<file path="src/rtl/fpu_types.sv">
// ---------------------------------------------------------------------------
// fpu_types
// Shared FP exception-flag types for the FPU writeback / retire path.
//   FFLAGS_W        : width of an fflags vector {NV,DZ,OF,UF,NX}
//   fflags_t        : one fflags vector
//   FFLAGS_TBL_ID_W : default instruction-ID width of the per-ID flag table
//   fflags_table_t  : flag table at the default depth (2**FFLAGS_TBL_ID_W)
// ---------------------------------------------------------------------------
package fpu_types;

    localparam int FFLAGS_W = 5;

    // Bit positions inside an fflags vector.
    localparam int FFLAG_NV = 4;
    localparam int FFLAG_DZ = 3;
    localparam int FFLAG_OF = 2;
    localparam int FFLAG_UF = 1;
    localparam int FFLAG_NX = 0;

    typedef logic [FFLAGS_W-1:0] fflags_t;

    localparam int FFLAGS_TBL_ID_W = 3;

    typedef fflags_t fflags_table_t [1 << FFLAGS_TBL_ID_W];

endpackage : fpu_types

</file>
<file path="src/rtl/fp_fflags_commit_if.sv">
// ---------------------------------------------------------------------------
// fp_fflags_commit_if
// Bundles the issue / writeback / retire / CSR strobes that feed the fflags
// commit block, plus the architectural flag outputs it returns.
//
// Strobe semantics: every *_valid / csr_we is a single-cycle strobe that is
// consumed in the cycle it is high. There is no ready signal; the block never
// stalls and never drops a strobe.
//
//   issue_valid/issue_id              : FP op issued, clears its table entry
//   fp_wb_valid/fp_wb_id/fp_wb_fflags : fp-result writeback flags
//   int_wb_valid/int_wb_id/int_wb_fflags : int-result writeback flags
//   retire_valid/retire_id            : per-port retire strobes, IDs packed
//                                       port p at [p*ID_W +: ID_W]
//   csr_we/csr_wdata                  : CSR write of fflags
//   fflags                            : architectural sticky flags
//   fs_dirty                          : one-cycle pulse on new bit / CSR write
//   fflags_next                       : next fflags value (only when
//                                       FP_FFLAGS_BYPASS_EN is defined)
// Modports: master = pipeline/CSR side, slave = fflags commit block.
// ---------------------------------------------------------------------------
interface fp_fflags_commit_if
    import fpu_types::*;
#(
    parameter int ID_W         = 3,
    parameter int RETIRE_PORTS = 2
);
    logic                         issue_valid;
    logic [ID_W-1:0]              issue_id;
    logic                         fp_wb_valid;
    logic [ID_W-1:0]              fp_wb_id;
    fflags_t                      fp_wb_fflags;
    logic                         int_wb_valid;
    logic [ID_W-1:0]              int_wb_id;
    fflags_t                      int_wb_fflags;
    logic [RETIRE_PORTS-1:0]      retire_valid;
    logic [RETIRE_PORTS*ID_W-1:0] retire_id;
    logic                         csr_we;
    fflags_t                      csr_wdata;
    fflags_t                      fflags;
    logic                         fs_dirty;
`ifdef FP_FFLAGS_BYPASS_EN
    fflags_t                      fflags_next;
`endif

    modport master (
        output issue_valid, issue_id,
        output fp_wb_valid, fp_wb_id, fp_wb_fflags,
        output int_wb_valid, int_wb_id, int_wb_fflags,
        output retire_valid, retire_id,
        output csr_we, csr_wdata,
`ifdef FP_FFLAGS_BYPASS_EN
        input  fflags_next,
`endif
        input  fflags, fs_dirty
    );

    modport slave (
        input  issue_valid, issue_id,
        input  fp_wb_valid, fp_wb_id, fp_wb_fflags,
        input  int_wb_valid, int_wb_id, int_wb_fflags,
        input  retire_valid, retire_id,
        input  csr_we, csr_wdata,
`ifdef FP_FFLAGS_BYPASS_EN
        output fflags_next,
`endif
        output fflags, fs_dirty
    );

endinterface : fp_fflags_commit_if

</file>
<file path="src/rtl/fp_fflags_id_table.sv">
// ---------------------------------------------------------------------------
// fp_fflags_id_table
// Per-instruction-ID exception-flag storage (2**ID_W entries of fflags_t).
// Each cycle an entry is cleared by an issue of its ID, then OR-ed with any
// fp and/or int writeback flags targeting it, so a same-cycle issue and
// writeback leaves the writeback flags. Read ports forward same-cycle
// writeback flags so a retire can land in the writeback cycle.
//
// Ports:
//   clk, rst                 : clock, synchronous active-high reset
//   issue_valid_i/issue_id_i : entry clear
//   fp_wb_*_i, int_wb_*_i    : writeback flag merges
//   rd_id_i                  : packed read IDs, port p at [p*ID_W +: ID_W]
//   rd_flags_o               : forwarded entry value per read port
// ---------------------------------------------------------------------------
module fp_fflags_id_table
    import fpu_types::*;
#(
    parameter int ID_W     = 3,
    parameter int RD_PORTS = 2
) (
    input  logic                     clk,
    input  logic                     rst,
    input  logic                     issue_valid_i,
    input  logic [ID_W-1:0]          issue_id_i,
    input  logic                     fp_wb_valid_i,
    input  logic [ID_W-1:0]          fp_wb_id_i,
    input  fflags_t                  fp_wb_fflags_i,
    input  logic                     int_wb_valid_i,
    input  logic [ID_W-1:0]          int_wb_id_i,
    input  fflags_t                  int_wb_fflags_i,
    input  logic [RD_PORTS*ID_W-1:0] rd_id_i,
    output fflags_t [RD_PORTS-1:0]   rd_flags_o
);

    localparam int DEPTH = 1 << ID_W;

    fflags_t table_q [DEPTH];
    fflags_t table_d [DEPTH];

    always_comb begin
        for (int i = 0; i < DEPTH; i++) begin
            table_d[i] = table_q[i];
            // Clear first so a writeback in the issue cycle survives.
            if (issue_valid_i && (issue_id_i == ID_W'(i))) begin
                table_d[i] = '0;
            end
            if (fp_wb_valid_i && (fp_wb_id_i == ID_W'(i))) begin
                table_d[i] = table_d[i] | fp_wb_fflags_i;
            end
            if (int_wb_valid_i && (int_wb_id_i == ID_W'(i))) begin
                table_d[i] = table_d[i] | int_wb_fflags_i;
            end
        end
    end

    always_ff @(posedge clk) begin
        for (int i = 0; i < DEPTH; i++) begin
            if (rst) begin
                table_q[i] <= '0;
            end else begin
                table_q[i] <= table_d[i];
            end
        end
    end

    // Forwarding uses the stored entry plus this cycle's writebacks; the
    // stored value is not cleared by a same-cycle issue.
    always_comb begin
        for (int p = 0; p < RD_PORTS; p++) begin
            rd_flags_o[p] = table_q[rd_id_i[p*ID_W +: ID_W]];
            if (fp_wb_valid_i && (fp_wb_id_i == rd_id_i[p*ID_W +: ID_W])) begin
                rd_flags_o[p] = rd_flags_o[p] | fp_wb_fflags_i;
            end
            if (int_wb_valid_i && (int_wb_id_i == rd_id_i[p*ID_W +: ID_W])) begin
                rd_flags_o[p] = rd_flags_o[p] | int_wb_fflags_i;
            end
        end
    end

endmodule : fp_fflags_id_table

</file>
<file path="src/rtl/fp_fflags_commit.sv">
// ---------------------------------------------------------------------------
// fp_fflags_commit
// Buffers FP exception flags per instruction ID and folds them into the
// sticky architectural fflags only at retire, so squashed or speculative FP
// ops never set flags. Owns fflags and accepts CSR writes, which take
// priority over (are ordered after) same-cycle retires.
//
// Optional build macro: FP_FFLAGS_BYPASS_EN adds bus.fflags_next, the
// combinational next value of fflags, for same-cycle CSR reads.
//
// Ports:
//   clk, rst : clock, synchronous active-high reset (clears table and flags)
//   bus      : fp_fflags_commit_if.slave (issue/writeback/retire/CSR strobes
//              in, fflags / fs_dirty [/ fflags_next] out)
// ---------------------------------------------------------------------------
module fp_fflags_commit
    import fpu_types::*;
#(
    parameter int ID_W         = 3,
    parameter int RETIRE_PORTS = 2
) (
    input  logic               clk,
    input  logic               rst,
    fp_fflags_commit_if.slave  bus
);

    fflags_t [RETIRE_PORTS-1:0] rd_flags;
    fflags_t                    ret_flags;
    fflags_t                    fflags_q, fflags_d;
    logic                       dirty_q, dirty_d;

    fp_fflags_id_table #(
        .ID_W     (ID_W),
        .RD_PORTS (RETIRE_PORTS)
    ) u_table (
        .clk             (clk),
        .rst             (rst),
        .issue_valid_i   (bus.issue_valid),
        .issue_id_i      (bus.issue_id),
        .fp_wb_valid_i   (bus.fp_wb_valid),
        .fp_wb_id_i      (bus.fp_wb_id),
        .fp_wb_fflags_i  (bus.fp_wb_fflags),
        .int_wb_valid_i  (bus.int_wb_valid),
        .int_wb_id_i     (bus.int_wb_id),
        .int_wb_fflags_i (bus.int_wb_fflags),
        .rd_id_i         (bus.retire_id),
        .rd_flags_o      (rd_flags)
    );

    // Retire reduction; duplicate IDs across ports simply OR together.
    always_comb begin
        ret_flags = '0;
        for (int p = 0; p < RETIRE_PORTS; p++) begin
            if (bus.retire_valid[p]) begin
                ret_flags = ret_flags | rd_flags[p];
            end
        end
    end

    // CSR write wins: a concurrent retire is ordered before it, so its
    // flags are overwritten.
    always_comb begin
        if (bus.csr_we) begin
            fflags_d = bus.csr_wdata;
            dirty_d  = 1'b1;
        end else begin
            fflags_d = fflags_q | ret_flags;
            dirty_d  = |(ret_flags & ~fflags_q);
        end
    end

    always_ff @(posedge clk) begin
        if (rst) begin
            fflags_q <= '0;
            dirty_q  <= 1'b0;
        end else begin
            fflags_q <= fflags_d;
            dirty_q  <= dirty_d;
        end
    end

    assign bus.fflags   = fflags_q;
    assign bus.fs_dirty = dirty_q;
`ifdef FP_FFLAGS_BYPASS_EN
    assign bus.fflags_next = fflags_d;
`endif

endmodule : fp_fflags_commit

</file>
<file path="src/flat_wrapper.sv">
// flat-port wrapper written by rule: the top's interface ports become plain ports
module fp_fflags_commit_flat import fpu_types::*;
#(
    parameter int ID_W         = 3,
    parameter int RETIRE_PORTS = 2
)
  (clk, rst, bus_issue_valid, bus_issue_id, bus_fp_wb_valid, bus_fp_wb_id, bus_fp_wb_fflags, bus_int_wb_valid, bus_int_wb_id, bus_int_wb_fflags, bus_retire_valid, bus_retire_id, bus_csr_we, bus_csr_wdata, bus_fflags, bus_fs_dirty);
  fp_fflags_commit_if #(.ID_W(ID_W), .RETIRE_PORTS(RETIRE_PORTS)) bus_i ();
  input  logic clk;
  input  logic rst;
  input wire logic [$bits(bus_i.issue_valid)-1:0] bus_issue_valid;
  input wire logic [$bits(bus_i.issue_id)-1:0] bus_issue_id;
  input wire logic [$bits(bus_i.fp_wb_valid)-1:0] bus_fp_wb_valid;
  input wire logic [$bits(bus_i.fp_wb_id)-1:0] bus_fp_wb_id;
  input wire logic [$bits(bus_i.fp_wb_fflags)-1:0] bus_fp_wb_fflags;
  input wire logic [$bits(bus_i.int_wb_valid)-1:0] bus_int_wb_valid;
  input wire logic [$bits(bus_i.int_wb_id)-1:0] bus_int_wb_id;
  input wire logic [$bits(bus_i.int_wb_fflags)-1:0] bus_int_wb_fflags;
  input wire logic [$bits(bus_i.retire_valid)-1:0] bus_retire_valid;
  input wire logic [$bits(bus_i.retire_id)-1:0] bus_retire_id;
  input wire logic [$bits(bus_i.csr_we)-1:0] bus_csr_we;
  input wire logic [$bits(bus_i.csr_wdata)-1:0] bus_csr_wdata;
  output wire logic [$bits(bus_i.fflags)-1:0] bus_fflags;
  output wire logic [$bits(bus_i.fs_dirty)-1:0] bus_fs_dirty;
  assign bus_i.issue_valid = bus_issue_valid;
  assign bus_i.issue_id = bus_issue_id;
  assign bus_i.fp_wb_valid = bus_fp_wb_valid;
  assign bus_i.fp_wb_id = bus_fp_wb_id;
  assign bus_i.fp_wb_fflags = bus_fp_wb_fflags;
  assign bus_i.int_wb_valid = bus_int_wb_valid;
  assign bus_i.int_wb_id = bus_int_wb_id;
  assign bus_i.int_wb_fflags = bus_int_wb_fflags;
  assign bus_i.retire_valid = bus_retire_valid;
  assign bus_i.retire_id = bus_retire_id;
  assign bus_i.csr_we = bus_csr_we;
  assign bus_i.csr_wdata = bus_csr_wdata;
  assign bus_fflags = bus_i.fflags;
  assign bus_fs_dirty = bus_i.fs_dirty;
  fp_fflags_commit #(.ID_W(ID_W), .RETIRE_PORTS(RETIRE_PORTS)) u_core (.clk(clk), .rst(rst), .bus(bus_i));
endmodule
</file>
<file path="config.mk">
export PLATFORM = asap7
export DESIGN_NAME = fp_fflags_commit_flat
export DESIGN_NICKNAME = d
export VERILOG_FILES = /design/src/rtl/fpu_types.sv /design/src/rtl/fp_fflags_commit_if.sv /design/src/rtl/fp_fflags_id_table.sv /design/src/rtl/fp_fflags_commit.sv /design/src/flat_wrapper.sv
export SDC_FILE = /design/constraint.sdc
export NUM_CORES = 1
export LEC_CHECK = 0
export ABC_AREA = 1
export BUFFER_PORTS_ARGS = -buffer_cell BUFx2_ASAP7_75t_R
export CORE_MARGIN = 0.5
export CORE_UTILIZATION = 35
export CORNER = BC
export CTS_CLUSTER_DIAMETER = 10
export DETAILED_ROUTE_END_ITERATION = 7
export GPL_TIMING_DRIVEN = 0
export HOLD_SLACK_MARGIN = 5.0
export SETUP_SLACK_MARGIN = 5.0
export SYNTH_ARGS = -nofsm -noshare
export SYNTH_HDL_FRONTEND = slang
export SYNTH_SLANG_ARGS = --single-unit
</file>
<file path="constraint.sdc">
# times in ps, capacitances in fF
create_clock -name clk -period 180 [get_ports clk]
set_input_delay 9 -clock clk [delete_from_list [all_inputs] [get_ports clk]]
set_output_delay 9 -clock clk [all_outputs]
set_load 10 [all_outputs]
</file>
==> results.yml <==
logic_synthesis:
  synth-compound-area-share_pct: 35.87
  synth_top_area_share_pct: 22.03
  async_reset_ff_share_pct: 0
  avgSynthCellArea_um2: 0.1175
  synth_area_um2: 60.89
  synthCells: 518
  synthSimpleGateAreaFrac_pct: 30.51
  synth-adder-area-share_pct: 0
  synth_common_cells: "NAND2x1, AOI21x1, OAI21x1, NOR2x1, DFFHQNx1"
  synth_comb_area_leader: "compound AO/OA/AOI/OAI gates"
  netlist_top_cells_area: "DFFHQNx1, AOI21x1, NAND2x1, OAI21x1, NOR2x1"
  yosysSeqAreaShare_pct: 22.03
  ys_types: 27
  yosys_warnings: 1
  synth.most_common_cell: "NAND2x1"
  synth_ff_type: "DFFHQNx1"
  ys_ff_latch: 46
  synth_nets: 556
  synth_top_area_cell: "DFFHQNx1"
  synthXorXnorAreaFrac_pct: 2.107
sta:
  drv_slew: 0
  min_period_ps: 166.6
  tns_ps: 0
  fmax_mhz: 6001
  skew_ps: 1.679
  setup_ws_ps: 13.36
  setup_viol: 0
  rsz0062_at_grt: "false"
  max_slew.worst_pin.slew_ps: 58.72
  min_period_over_period_pct: 92.58
  hold_violations: 0
  slew_headroom_pct: 81.65
clock_tree:
  cts_buffers: 5
  clk_root_buffer_cell: "BUFx4"
  cts.clk_slew.worst_paths_ps: 23
  tritoncts: "built"
  clock_latency_ps: 45
  cts.path.max_buffers: 2
  cts_hold_buf: 33
  cts_htree_levels: 2
  cts.repair.resized: 0
  cts_setup_buffers: 0
  cts_sinks: 46
final_layout:
  final_layout_size_suffix_gt1_share_pct: 29.43
  diodes: 0
  finish.utilization_pct: 40.35
  area_delta_synth_final_pct: 12.72
  multi_input_area_um2: 41.70
  final_cell_area_um2: 68.63
  final_nets: 618
  final-seq-area_um2: 13.41
  nFillCells: 887
routing:
  final_antenna_net_count: 0
  via_per_inst: 7.100
  wl_per_cell_um: 2.332
  routed_wl_mm: 1.579
  vias: 4807
  first_pass_iters: 2
  drc: 0
  drt_iter0_markers: 55
place:
  gp_congestion: 0.5863
  placed_area_um2: 65.29
  place_ws_ps: 17.60
  hpwl_mm: 1.214
  portBuffers: 22
critical_path:
  critPathLaunchType: "register"
  cp_data_arrival_time_ps: 214
  critPathKind: "reg2reg"
  cp_max_fo: 3
  required_ps: 228
  crit_path_end_kind: "register"
floorplan:
  rows: 48
  dieArea_um2: 201.3
  die_w_um: 14.19
  start_util_pct: 35.80
  num_io_pins: 44
  die_h_um: 14.19
  core_um2: 170.1
grt:
  grt_max_degree: 16
  overflow: 0
  grt_pass1_wl_mm: 2.392
  grt_pass1_vias: 4539
  grtUsageTotal_pct: 9.947
power:
  vdd_drop_max_mv: 5.239
  leakage_nw: 41.79
  power_density_mw_per_mm2: 15340
min_path:
  min_path_type: "in2reg"
run:
  drv_cap: 0
outcome:
  status: "finished clean"
[cells by family after synthesis]
| kind of cell | count (synthesis) |
|---|---|
| AO/OA/AOI/OAI | 191 |
| XOR/XNOR | 8 |
| buffers and inverters | 70 |
| flip-flops | 46 |
| AND/OR/NAND/NOR | 203 |
[power breakdown]
part	internal, mW	switching [mW]	leakage, nW
Combinational	0.141	0.223	33.5
Sequential	0.408	0.0204	7.51
Clock	0.113	0.147	0.756
[metal layers]
layer  routed length, um  global-route usage [%]
M5                    21                   1.378
M6                     0                       0
M7                     0                       0
M4                   108                   2.008
M2                   630                   22.62
M3                   818                   21.68
[worst paths after layout]
path | from | end | slack, ps | depth (start not counted)
setup / recovery | u_core.u_table.table_q[3][3]$_SDFF_PP0_ | u_core.bus.fflags[3]$_SDFF_PP0_ | 13 | 8
hold / removal | bus_retire_valid[0] | u_core.bus.fflags[4]$_SDFF_PP0_ | 5 | 6
setup reg to reg | u_core.u_table.table_q[3][3]$_SDFF_PP0_ | u_core.bus.fflags[3]$_SDFF_PP0_ | 13 | 8
hold reg to reg | u_core.bus.fflags[4]$_SDFF_PP0_ | u_core.bus.fs_dirty$_SDFF_PP0_ | 46 | 2
[registers in the layout (all words and copies together) (netlist names)]
register / count
u_core.bus.fflags: 5
u_core.u_table.table_q: 40
u_core.bus.fs_dirty: 1
[area by class of cell]
type / instances / share of cell area (%)
clock buffers: 6 / 1.083
multi-input cells: 402 / 60.76
repair buffers: 55 / 5.842
flip-flops and latches: 46 / 19.55
clock inverters: 2 / 0.2762
inverters: 36 / 2.804
plain buffers: 34 / 5.609
well taps: 96 / 4.079
[worst max-delay path: stages (launching register included)]
cell      delay [ps]
DFFHQNx1          54
NOR2x2            13
OAI21x1           12
NOR2x1            12
AOI21x1           12
AOI21x1           13
OR4x1             25
AND2x2            15
BUFx2             12
[per-stage QoR]
step                      hold slack, ps  power (mW)  cells
after floorplan                    15.36      0.7373    518
after global placement             25.95      0.7862    636
after detailed placement           26.75      0.7891    636
after CTS                          5.231       1.054    677
after global routing               5.434       1.079    677
final                              4.537       1.053    677
[placed cells by master, fill, tap and decap left out]
cell and instances:
NOR2x1 59, OA21x2 40, AND2x4 1, OAI22x1 2
AND2x2 6, INVx3 3, INVx11 1, OR4x1 4
INVx1 29, AOI221x1 1, AO21x1 4, BUFx3 11
AND3x1 24, AOI21x1 82, BUFx12f 4, BUFx2 67
BUFx6f 5, BUFx4f 2, NAND2x1 97, INVx8 1
NOR2x2 8, DFFHQNx1 46, BUFx4 5, AOI211x1 2
NAND2x2 4, INVx6 1, XNOR2x2 8, INVx2 3
OAI21x1 60, BUFx12 1
(Power assumes the default switching activity.)
